--- config.mk ---
export PLATFORM = ihp-sg13g2
export DESIGN_NAME = pipeline_hazard_ctrl
export DESIGN_NICKNAME = d
export VERILOG_FILES = /design/src/rtl/pipeline_hazard_ctrl.sv
export SDC_FILE = /design/constraint.sdc
export NUM_CORES = 1
export LEC_CHECK = 0
export BUFFER_PORTS_ARGS = -buffer_cell sg13g2_buf_2
export CORE_UTILIZATION = 30
export DETAILED_ROUTE_END_ITERATION = 16
export MAX_ROUTING_LAYER = Metal4
export SYNTH_ARGS = -nofsm -noshare
export SYNTH_HDL_FRONTEND = slang
export SYNTH_SLANG_ARGS = --single-unit
--- constraint.sdc ---
create_clock -name clk -period 2.1 [get_ports clk]
set_input_delay 0.42 -clock clk [delete_from_list [all_inputs] [get_ports clk]]
set_output_delay 0.42 -clock clk [all_outputs]
set_load 0.005 [all_outputs]
--- src/rtl/pipeline_hazard_ctrl.sv ---
// Pipeline sequencing for a 5-stage core: stage enables/flushes, load-use stall,
// branch/jump squash, multi-cycle data-memory wait with sticky timeout, stall counter.
module pipeline_hazard_ctrl #(
  parameter int REG_AW      = 5,
  parameter int MEM_TIMEOUT = 16,
  parameter int CNT_W       = 16
) (
  input  logic              clk,
  input  logic              reset,
  input  logic [REG_AW-1:0] id_rs,
  input  logic [REG_AW-1:0] id_rt,
  input  logic              id_uses_rt,
  input  logic              id_jump,
  input  logic [REG_AW-1:0] ex_rt,
  input  logic              ex_mem_read,
  input  logic              mem_branch_taken,
  input  logic              mem_req,
  input  logic              mem_ack,
  output logic              pc_en,
  output logic              if_id_en,
  output logic              id_ex_en,
  output logic              ex_mem_en,
  output logic              mem_wb_en,
  output logic              if_id_flush,
  output logic              id_ex_flush,
  output logic              ex_mem_flush,
  output logic              mem_err,
  output logic [CNT_W-1:0]  stall_cnt,
  output logic [1:0]        fsm_state
);

  // Memory handshake: mem_req is a level held by EX/MEM until mem_ack;
  // the access completes on the cycle mem_ack is high.
  typedef enum logic [1:0] {
    RUN      = 2'd0,
    MEM_WAIT = 2'd1,
    ERR      = 2'd2
  } state_t;

  localparam int              WCW    = $clog2(MEM_TIMEOUT + 1);
  localparam logic [WCW-1:0]  TO_VAL = WCW'(MEM_TIMEOUT);

  state_t         state;
  logic [WCW-1:0] wait_cnt;
  logic           mem_err_q;
  logic           load_use;
  logic           frozen;

  assign load_use = ex_mem_read && (ex_rt != '0) &&
                    ((ex_rt == id_rs) || (id_uses_rt && (ex_rt == id_rt)));

  always_comb begin
    frozen = 1'b1;
    case (state)
      RUN:      frozen = mem_req && !mem_ack;
      MEM_WAIT: frozen = !mem_ack;
      ERR:      frozen = 1'b1;
      default:  frozen = 1'b1;
    endcase
  end

  always_comb begin
    pc_en        = 1'b1;
    if_id_en     = 1'b1;
    id_ex_en     = 1'b1;
    ex_mem_en    = 1'b1;
    mem_wb_en    = 1'b1;
    if_id_flush  = 1'b0;
    id_ex_flush  = 1'b0;
    ex_mem_flush = 1'b0;
    if (!reset) begin
      pc_en        = 1'b0;
      if_id_en     = 1'b0;
      id_ex_en     = 1'b0;
      ex_mem_en    = 1'b0;
      mem_wb_en    = 1'b0;
      if_id_flush  = 1'b1;
      id_ex_flush  = 1'b1;
      ex_mem_flush = 1'b1;
    end else if (frozen) begin
      pc_en     = 1'b0;
      if_id_en  = 1'b0;
      id_ex_en  = 1'b0;
      ex_mem_en = 1'b0;
      mem_wb_en = 1'b0;
    end else if (mem_branch_taken) begin
      if_id_flush  = 1'b1;
      id_ex_flush  = 1'b1;
      ex_mem_flush = 1'b1;
    end else if (load_use) begin
      // Hold PC and IF/ID; the bubble into ID/EX clears the hazard next cycle.
      pc_en       = 1'b0;
      if_id_en    = 1'b0;
      id_ex_flush = 1'b1;
    end else if (id_jump) begin
      if_id_flush = 1'b1;
    end
  end

  always_ff @(posedge clk or negedge reset) begin
    if (!reset) begin
      state     <= RUN;
      wait_cnt  <= '0;
      mem_err_q <= 1'b0;
      stall_cnt <= '0;
    end else begin
      if (!pc_en && (stall_cnt != '1)) stall_cnt <= stall_cnt + 1'b1;
      case (state)
        RUN: begin
          if (mem_req && !mem_ack) begin
            state    <= MEM_WAIT;
            wait_cnt <= WCW'(1);
          end
        end
        MEM_WAIT: begin
          if (mem_ack) begin
            state    <= RUN;
            wait_cnt <= '0;
          end else if (wait_cnt == TO_VAL) begin
            state     <= ERR;
            mem_err_q <= 1'b1;
          end else begin
            wait_cnt <= wait_cnt + 1'b1;
          end
        end
        ERR:     mem_err_q <= 1'b1;
        default: state <= RUN;
      endcase
    end
  end

  assign mem_err   = mem_err_q;
  assign fsm_state = state;

endmodule

Yosys cells after proc, flatten, opt, wreduce, memory -nomap -nowiden
Cells that the tools add are included.
{"block": "totals", "in_bits": 23, "elab_cells": 63, "out_inout_bits": 27, "reg_bits": 24}
{"block": "classes", "bitwise": 1, "n_eq_ne": 11, "addsub": 2, "reduce_logical": 15, "muxes": 30}
{"cell": "two-way mux 1 bit", "n": 20}
{"cell": "adder 16 x 1 -> 16 bit (second input constant)", "n": 1}
{"cell": "inequality test 16 bit (second input constant)", "n": 1}
{"cell": "two-way mux 5 bit", "n": 3}
{"cell": "equality test 5 bit", "n": 2}
{"cell": "one-hot mux 5 bit (2 select lines)", "n": 1}
{"cell": "AND reduction 3 bit", "n": 3}
{"cell": "two-way mux 2 bit", "n": 3}
{"cell": "inequality test 2 bit (second input constant)", "n": 3}
{"cell": "inequality test 3 bit (second input constant)", "n": 2}
{"cell": "one-hot mux 2 bit (3 select lines)", "n": 1}
{"cell": "adder 5 x 1 -> 5 bit (second input constant)", "n": 1}
{"cell": "equality test 5 bit (second input constant)", "n": 1}
{"cell": "logical AND 1 bit", "n": 5}
{"cell": "nonzero test 5 bit", "n": 1}
{"cell": "one-hot mux 1 bit (2 select lines)", "n": 2}
{"cell": "nonzero test 2 bit", "n": 2}
{"cell": "equality test 2 x 1 -> 1 bit (second input constant)", "n": 1}
{"cell": "equality test 2 bit (second input constant)", "n": 1}
{"cell": "zero test 1 bit", "n": 2}
{"cell": "zero test 2 bit", "n": 1}
{"cell": "logical OR 1 bit", "n": 1}
{"cell": "inverter 1 bit", "n": 1}

Logic depth before layout (Yosys ltp)
Gate-level depths: netlist (run 1).
{"block": "depth", "word_depth": 10, "ltp_mapped": 9, "ltp_nobuf": 6}

Worst setup path after synthesis (run 1)
OpenSTA, ideal clock, no wires.
{"block": "synth_path", "path_type": "input port to output port", "start": "in ex_rt[1]", "end": "out pc_en", "t_arrival_ns": 1.159, "stages": 8, "path_slack_ns": 0.521, "n_path_buf": 3, "cell_sequence": "xor2_1 -> nor4_2 -> a22oi_1 -> o21ai_1 -> buf_4 -> buf_8 -> inv_1 -> buf_1"}
{"block": "synth_between", "elab_chain_cells": 8, "elab_cells_between_ends": 11, "classes_between": "eq/ne (2); mux (4); reduce/logical (5)"}
{"item": "from (decl)", "line_no": "14", "source": "input logic [REG_AW-1:0] ex_rt,"}
{"item": "equality test 5 bit", "line_no": "50", "source": "((ex_rt == id_rs) || (id_uses_rt && (ex_rt == id_rt)));"}
{"item": "logical AND 1 bit", "line_no": "50"}
{"item": "logical OR 1 bit", "line_no": "50"}
{"item": "logical AND 1 bit (*)", "line_no": "49", "source": "assign load_use = ex_mem_read && (ex_rt != '0) &&"}
{"item": "two-way mux 1 bit (*) (4 in a row)"}
{"item": "to (decl)", "line_no": "19", "source": "output logic pc_en,"}
Mark *: on every way between the ends. The rest lies on a longest branch, timed or not.

Final worst setup path (run 1)
{"block": "layout_path", "start": "in ex_rt[1]", "end": "out if_id_en"}
{"block": "layout_between", "elab_chain_cells": 8, "elab_cells_between_ends": 11, "classes_between": "eq/ne (2); mux (4); reduce/logical (5)"}
{"item": "equality test 5 bit", "line_no": "50"}
{"item": "logical AND 1 bit", "line_no": "50"}
{"item": "logical OR 1 bit", "line_no": "50"}
{"item": "logical AND 1 bit (*)", "line_no": "49"}
{"item": "two-way mux 1 bit (*)", "line_no": "90", "source": "end else if (load_use) begin"}
{"item": "two-way mux 1 bit (*)", "line_no": "86", "source": "end else if (mem_branch_taken) begin"}
{"item": "two-way mux 1 bit (*)", "line_no": "80", "source": "end else if (frozen) begin"}
{"item": "two-way mux 1 bit (*)", "line_no": "71", "source": "if (!reset) begin"}
{"item": "to (decl)", "line_no": "20", "source": "output logic if_id_en,"}
Marked as above.

==> results.toml, run 1 <==
[sta]
rsz0062_at_grt = "no"
fin_crit_sh = 0.770
period_needed_ps = 1620
tightest_slew_ps = 277
clock_skew_ps = 5.17
holdWs_ps = 291
drv_fanout = 0
drv_slew = 0
timing.setup.tns_ps = 0
slew_headroom = 0.889
hold_violations = 0
fmax_mhz = 619
finalSetupViolCount = 0

[critical_path]
start_kind = "input pin"
path_class = "input pin to output port"
critPathMaxFanout = 3
critPathArrivalTime_ps = 1200
end_kind = "output port"
cp.required_ps = 1680

[final_layout]
finalNetCount = 224
diodes = 0
post_route_cells_drive_above_1_share = 0.291
num-fill-cells = 508
fin_cells = 199
areaGrowthSynthToFinish_pct = 19.8

[placement]
routabilityCongestion = 0.720
portBuffers = 49
dpl.hpwl_mm = 3.87
dp.cells = 194

[global_route]
antenna_found_initial = 0
grtUsagemetal2 = 0.100
grt_pass1_vias = 1229
busiest_layer = "Metal2"
grt_usage = 0.0595
grt-ovfl-total = 0
use_metal4 = 0
grt_use_metal3 = 0.0737
grt_pass1_wl_mm = 7.47
grt_max_degree = 9

[run]
cap_violations = 0

[routing]
first_iter_violations = 44
drc_errors = 0
wl_per_cell_um = 23.3
drtAntennaViolNets = 0
firstDrtPassIters = 4
vias = 1120
vias_per_cell = 5.63
finalWirelength_mm = 4.65

[clock_network]
cts_setup_buffers = 0
clk_latency_ps = 190
htree_num_levels = 2
cts_made_buffers = 5
clk_pin_slew_ps = 40
numClockSinks = 24
clockBufferDepth = 2
cts_resized = 0
cts_tree = "built"
clockRootBuffer = "buf_4"
hold_buffers = 0

[synth]
synthMuxAreaShare = 0.00734
synth_top_area_frac = 0.475
syn_inst = 144
synth.distinct_cells = 31
synth_compound_area_frac = 0.0565
synth_seq_cells = 24
synth_nets = 167
synth_warnings = 1
seq_area_frac_synth = 0.475
avgSynthCellArea_sq_um = 17.2
synth_area_sq_um = 2470
yosys.area.top_type = "dfrbpq_1"
yosys.area_share.simple = 0.249
synthXorXnorAreaFrac = 0.158
synthTopCellsByArea = "dfrbpq_1 48%, xnor2_1 8.8%, xor2_1 7.0%, nand4_1 4.4%, nand3_1 2.9%"
synth_comb_area_leader = "simple AND/OR/NAND/NOR gates"

[floorplanning]
core_sq_um = 7850
die_h_um = 126
num_rows = 23
die_w_um = 126
tapCellCount = 0
dieArea_sq_um = 15800
boundaryPins = 50
start_util = 0.315

[power_and_ir_drop]
p_leak_nw = 317
irDropWorstVdd_uv = 2560
power_density_nw_per_um2 = 394

[min_path]
hp-class = "register to register"

[run_status]
status = "completed"
[cell usage after synthesis (all sizes together)]
library cell	n
dfrbpq	24
xnor2	15
xor2	12
nand4	10
nor2	10
and2	8
buf	8
nand3	8
inv	7
nand2	6
a21oi	5
o21ai	5
nand2b	4
a21o	3
and3	3
nor3	3
or2	3
and4	2
nor2b	2
nor4	2
a22oi	1
mux2	1
nand3b	1
or4	1
[per-stage QoR]
step	total power, mW	setup slack [ps]	util	cell area [sq um]
2_1_floorplan	0.896	521	-	2470
3_3_place_gp	1.00	411	0.368	2890
3_5_place_dp	1.01	351	0.368	2890
4_1_cts	1.18	451	0.378	2960
5_1_grt	1.23	356	0.378	2960
6_report	1.17	484	0.378	2960
[critical path: stages]
cell	delay (ps)
buf_2	70
xor2_1	110
nor4_2	140
a22oi_1	100
o21ai_1	160
inv_1	100
buf_2	90
[flip-flops by register name, summed over array words and instances, names as in the netlist]
register	count
stall_cnt	16
wait_cnt	5
fsm_state	2
mem_err	1
[layout make-up]
cell class / count / area, sq um / area share
clock buffer: 5 / 72.6 / 0.0245
timing repair buffer: 58 / 510 / 0.172
inverter: 7 / 38.1 / 0.0129
multi-input combinational: 105 / 1170 / 0.394
sequential: 24 / 1180 / 0.397
[cells by family after synthesis]
logic type,after synthesis
and+or+nand+nor,63
xor gates and xnor gates,27
DFF,24
buffers and inverters,15
AOI/OAI and AO/OA,14
muxes,1
[routing by layer]
layer   routed length, um  share of wire
Metal5                  0              0
Metal4                 51          0.011
Metal3               2190           0.47
Metal2               2400           0.52
[layout by cell type, fill, tap and decap left out]
master	count
buf_2	49
dfrbpq_1	24
xnor2_1	15
xor2_1	12
nor2_1	10
nand4_1	10
buf_1	9
nand3_1	8
inv_1	7
and2_1	7
nand2_1	6
o21ai_1	5
a21oi_1	5
buf_4	5
nand2b_1	4
or2_1	3
a21o_1	3
and3_1	3
nor3_1	2
nor2b_1	2
nor3_2	1
nor4_2	1
a22oi_1	1
or4_1	1
and4_2	1
and4_1	1
and2_2	1
nor4_1	1
nand3b_1	1
mux2_1	1
[path summary, 6_finish.rpt]
kind                               startpoint       endpoint  slack (ps)  depth (start not counted)
worst max-delay path                 ex_rt[1]       if_id_en         480                          7
worst min-delay path            stall_cnt[12]  stall_cnt[12]         290                          1
worst max register to register   stall_cnt[9]   stall_cnt[5]         720                          7
worst min register to register  stall_cnt[12]  stall_cnt[12]         290                          1
max in group asynchronous               reset   stall_cnt[8]         980                          4
min in group asynchronous               reset    wait_cnt[0]         650                          2
[where the power goes]
group	internal, mW	total (mW)	switching (mW)
sequential	0.731	0.789	0.0577
combinational	0.117	0.203	0.0859
clock	0.0877	0.177	0.0890
total	0.936	1.17	0.233
No activity file was read; power rests on OpenSTA's default activity.
==> run 2, diff against run 1 <==
==> constraint.sdc (replaced) <==
create_clock -name clk -period 1.63 [get_ports clk]
set_input_delay 0.326 -clock clk [delete_from_list [all_inputs] [get_ports clk]]
set_output_delay 0.326 -clock clk [all_outputs]
set_load 0.005 [all_outputs]
==> results.toml, run 2 (synthesized netlist as in run 1, its figures left out) <==
[run_status]
status = "completed"

[final_layout]
largest_register_ffs = 16
post_route_cells_drive_above_1_share = 0.300
final_core_util = 0.379
areaGrowthSynthToFinish_pct = 20.2
multiInputGateArea_sq_um = 1170
layout_commonest_cell = "buf_2"
diodes = 0
seq_area_sq_um = 1180
num-fill-cells = 505
top_register = "stall_cnt"
finalNetCount = 225
mostFrequentLayoutCells = "51 x buf_2, 24 x dfrbpq_1, 15 x xnor2_1"

[critical_path]
end_kind = "output port"
path_delay_family = "buffers and inverters"
critPathMaxFanout = 8
path_cells = "buf_2 -> xor2_1 -> nor4_2 -> a22oi_1 -> o21ai_1 -> buf_2 -> inv_1 -> buf_2"
cp_num_buf_inv = 4
reg2reg_to = "stall_cnt[2]"
max_stage_delay_ps = 140
r2r_start = "stall_cnt[1]"
reg2reg_slack_ps = 400
cp.required_ps = 1300
crit_top_cell = "buf_2"
crit_path_top_delay_cell = "nor4_2"
path_class = "input pin to output port"
r2r_cells = 7
start_kind = "input pin"
critPathArrivalTime_ps = 1150

[global_route]
antenna_found_initial = 0
grt_pass1_vias = 1192
grt_usage = 0.0582
grt_max_degree = 9
grt-ovfl-total = 0
grt_pass1_wl_mm = 7.28

[routing]
first_iter_violations = 44
drtAntennaViolNets = 0
finalWirelength_mm = 4.67
vias_per_cell = 5.44
wl_per_cell_um = 23.4
drc_errors = 0
vias = 1087
firstDrtPassIters = 4

[min_path]
min_to = "stall_cnt[12]"
hold_depth = 1
hp-class = "register to register"
hp-start = "stall_cnt[12]"

[clock_network]
htree_num_levels = 2
clk_pin_slew_ps = 40
numClockSinks = 24
cts_made_buffers = 5
clk_latency_ps = 190
cts_setup_buffers = 0
clockBufferDepth = 2
hold_buffers = 0
cts_tree = "built"
clockRootBuffer = "buf_4"
cts_resized = 0

[placement]
dpl.hpwl_mm = 3.84
routabilityCongestion = 0.692
portBuffers = 49

[sta]
rsz0062_at_grt = "no"
timing.setup.tns_ps = 0
tightest_slew_ps = 214
hold_violations = 0
fmax_mhz = 678
slew_headroom = 0.915
fin_crit_sh = 0.905
clock_skew_ps = 2.88
drv_fanout = 0
period_needed_ps = 1480
drv_slew = 0
finalSetupViolCount = 0

[floorplanning]
dieArea_sq_um = 15800
tapCellCount = 0
boundaryPins = 50
num_rows = 23
start_util = 0.315
die_w_um = 126
core_sq_um = 7850
die_h_um = 126

[power_and_ir_drop]
p_int_mw = 1.21
p_clk_frac = 0.149
p_comb_frac = 0.173
p_switching_uw = 294
pwr-share-seq = 0.678
swShare = 0.196
power_density_nw_per_um2 = 505
irDropWorstVdd_uv = 3490
p_leak_nw = 317

[run]
cap_violations = 0
-- run 2: cell types whose count changed in the layout (fill, tap and decap cells not counted), sizes merged --
cell / change
buf: +1
-- run 2: cell type report --
cell class,count,share of cell area
flip-flops and latches,24,0.395
multi-input cells,105,0.392
repair buffers,59,0.175
clock buffers,5,0.0244
inverters,7,0.0128
-- run 2: power by group through the flow --
| stage | logic [mW] | registers [mW] | clock network [mW] |
|---|---|---|---|
| after floorplan | 0.140 | 1.01 | 0 |
| after global placement | 0.264 | 1.03 | 0 |
| after detailed placement | 0.267 | 1.03 | 0 |
| after CTS | 0.267 | 1.02 | 0.233 |
| after global routing | 0.291 | 1.03 | 0.254 |
| final | 0.260 | 1.02 | 0.224 |
-- run 2: worst reg2reg max path, stage delays in order, from the launching register on --
cell	delay [ps]
dfrbpq_1	230
and4_2	240
and2_1	120
nand2_1	60
or2_1	120
buf_1	150
nand4_1	90
xnor2_1	90
-- run 2: how the worst max path moves through the flow --
stage	start	end	slack [ps]	cells past startpoint
3_3_place_gp	ex_rt[0]	stall_cnt[11]	110	9
3_5_place_dp	ex_rt[4]	stall_cnt[10]	100	9
6_report	ex_rt[1]	if_id_en	150	8
4_1_cts	ex_rt[1]	if_id_en	150	8
5_1_grt	ex_rt[1]	if_id_en	60	8
2_1_floorplan	ex_rt[1]	pc_en	240	8
-- run 2: through the flow --
stage               power, mW  std cells  hold slack, ps  area, sq um  worst slack, ps
floorplan                1.15        144             277         2470              239
CTS                      1.52        200             295         2970              151
global route             1.58        200             310         2970             62.1
global placement         1.29        195             282         2900              113
detailed placement       1.30        195             282         2900              102
finish                   1.50        200             291         2970              155
-- run 2: routing by layer --
metal   vias to the layer above  track usage  routed length (um)
Metal2                      458        0.104                2590
Metal5                        -            -                   0
Metal1                      621            -                   -
Metal4                        0            0                  23
Metal3                        8       0.0678                2060
==> run 3, diff against run 2 <==
==> constraint.sdc (replaced) <==
create_clock -name clk -period 1.6 [get_ports clk]
set_input_delay 0.32 -clock clk [delete_from_list [all_inputs] [get_ports clk]]
set_output_delay 0.32 -clock clk [all_outputs]
set_load 0.005 [all_outputs]
==> results.toml, run 3 (synthesized netlist as in run 1, its figures left out) <==
[run_status]
status = "completed"

[final_layout]
post_route_cells_drive_above_1_share = 0.300
top_register = "stall_cnt"
mostFrequentLayoutCells = "51 x buf_2, 24 x dfrbpq_1, 15 x xnor2_1"
layout_commonest_cell = "buf_2"
diodes = 0
final_area_sq_um = 2970
finalNetCount = 225
areaGrowthSynthToFinish_pct = 20.2
largest_register_ffs = 16

[sta]
timing.setup.tns_ps = 0
fin_crit_sh = 0.904
drv_slew = 0
finalSetupViolCount = 0
fmax_mhz = 691
rsz0062_at_grt = "no"
hold_violations = 0
clock_skew_ps = 6.42
tightest_slew_ps = 240
period_needed_ps = 1450
drv_fanout = 0
slew_headroom = 0.904

[clock_network]
htree_num_levels = 2
hold_buffers = 0
clk_pin_slew_ps = 40
cts_resized = 0
clockBufferDepth = 2
clockRootBuffer = "buf_4"
clk_latency_ps = 190
cts_made_buffers = 5
cts_setup_buffers = 0
numClockSinks = 24
cts_tree = "built"

[power_and_ir_drop]
p_clk_frac = 0.154
p_int_mw = 1.23
swShare = 0.201
p_switching_uw = 308
p_comb_frac = 0.172
pwr-share-seq = 0.674
p_leak_nw = 315
irDropWorstVdd_uv = 3130
power_density_nw_per_um2 = 517

[critical_path]
crit_top_cell = "buf_2"
max_stage_delay_ps = 200
cp.required_ps = 1280
path_delay_family = "buffers and inverters"
critPathMaxFanout = 4
critPathArrivalTime_ps = 1130
start_kind = "input pin"
crit_path_top_delay_cell = "or4_1"
path_class = "input pin to output port"
path_cells = "buf_2 -> or4_1 -> o21ai_1 -> or2_1 -> o21ai_1 -> buf_2 -> inv_1 -> buf_2"
end_kind = "output port"
cp_num_buf_inv = 4

[floorplanning]
tapCellCount = 0
die_h_um = 126
die_w_um = 126
core_sq_um = 7850
start_util = 0.315
boundaryPins = 50
dieArea_sq_um = 15800
num_rows = 23

[routing]
firstDrtPassIters = 4
drc_errors = 0
wl_per_cell_um = 23.3
finalWirelength_mm = 4.66
wl_metal2_mm = 2.50
dr_wl_metal3_mm = 2.14
wl_metal4_um = 10
drtAntennaViolNets = 0
vias = 1091
vias_per_cell = 5.46
first_iter_violations = 47

[global_route]
antenna_found_initial = 0
grt-ovfl-total = 0
grt_pass1_wl_mm = 7.50
grt_pass1_vias = 1190
grt_max_degree = 9
grt_usage = 0.0599

[placement]
dpl.hpwl_mm = 3.91
routabilityCongestion = 0.687
portBuffers = 49
placed_area_sq_um = 2880

[run]
cap_violations = 0

[min_path]
hp-class = "register to register"
## run 3: cell counts in the layout (fill, tap and decap cells not counted)
Identical to the previous run, type by type.
## run 3: metrics by stage
step / power (mW) / utilization / hold WS [ps] / instances / setup WS, ps
final: 1.54 / 0.379 / 292 / 200 / 154
after global routing: 1.62 / 0.379 / 320 / 200 / 72.7
after CTS: 1.56 / 0.377 / 295 / 198 / 65.3
after detailed placement: 1.32 / 0.368 / 283 / 193 / 28.7
after global placement: 1.32 / 0.368 / 282 / 193 / 93.0
after floorplan: 1.18 / - / 277 / 144 / 221
## run 3: area by class of cell
| class | count | area (sq um) |
|---|---|---|
| Multi-Input combinational cell | 105 | 1170 |
| Fill cell | 515 | 4870 |
| Clock buffer | 5 | 72.6 |
| Timing Repair Buffer | 59 | 521 |
| Sequential cell | 24 | 1180 |
| Inverter | 7 | 38.1 |
## run 3: path summary, 6_finish.rpt
check                              startpoint  depth (start not counted)            end  slack [ps]
worst min-delay path            stall_cnt[11]                          1  stall_cnt[11]         290
worst max register to register   stall_cnt[1]                          6  stall_cnt[14]         380
worst max-delay path                 ex_rt[4]                          8       if_id_en         150
max in group asynchronous               reset                          3   stall_cnt[8]         730
min in group asynchronous               reset                          1   stall_cnt[0]         340
worst min register to register  stall_cnt[11]                          1  stall_cnt[11]         290
## run 3: power groups by stage
| stage | sequential [mW] | combinational [mW] | clock [mW] |
|---|---|---|---|
| floorplan | 1.03 | 0.143 | 0 |
| global placement | 1.05 | 0.268 | 0 |
| detailed placement | 1.05 | 0.271 | 0 |
| CTS | 1.04 | 0.271 | 0.246 |
| global route | 1.05 | 0.301 | 0.271 |
| finish | 1.04 | 0.264 | 0.238 |
## run 3: layer usage
metal / GRT usage / vias up / share of wire
Metal1: - / 619 / -
Metal2: 0.104 / 470 / 0.54
Metal3: 0.0719 / 2 / 0.46
Metal4: 0 / 0 / 0.0021
Metal5: - / - / 0
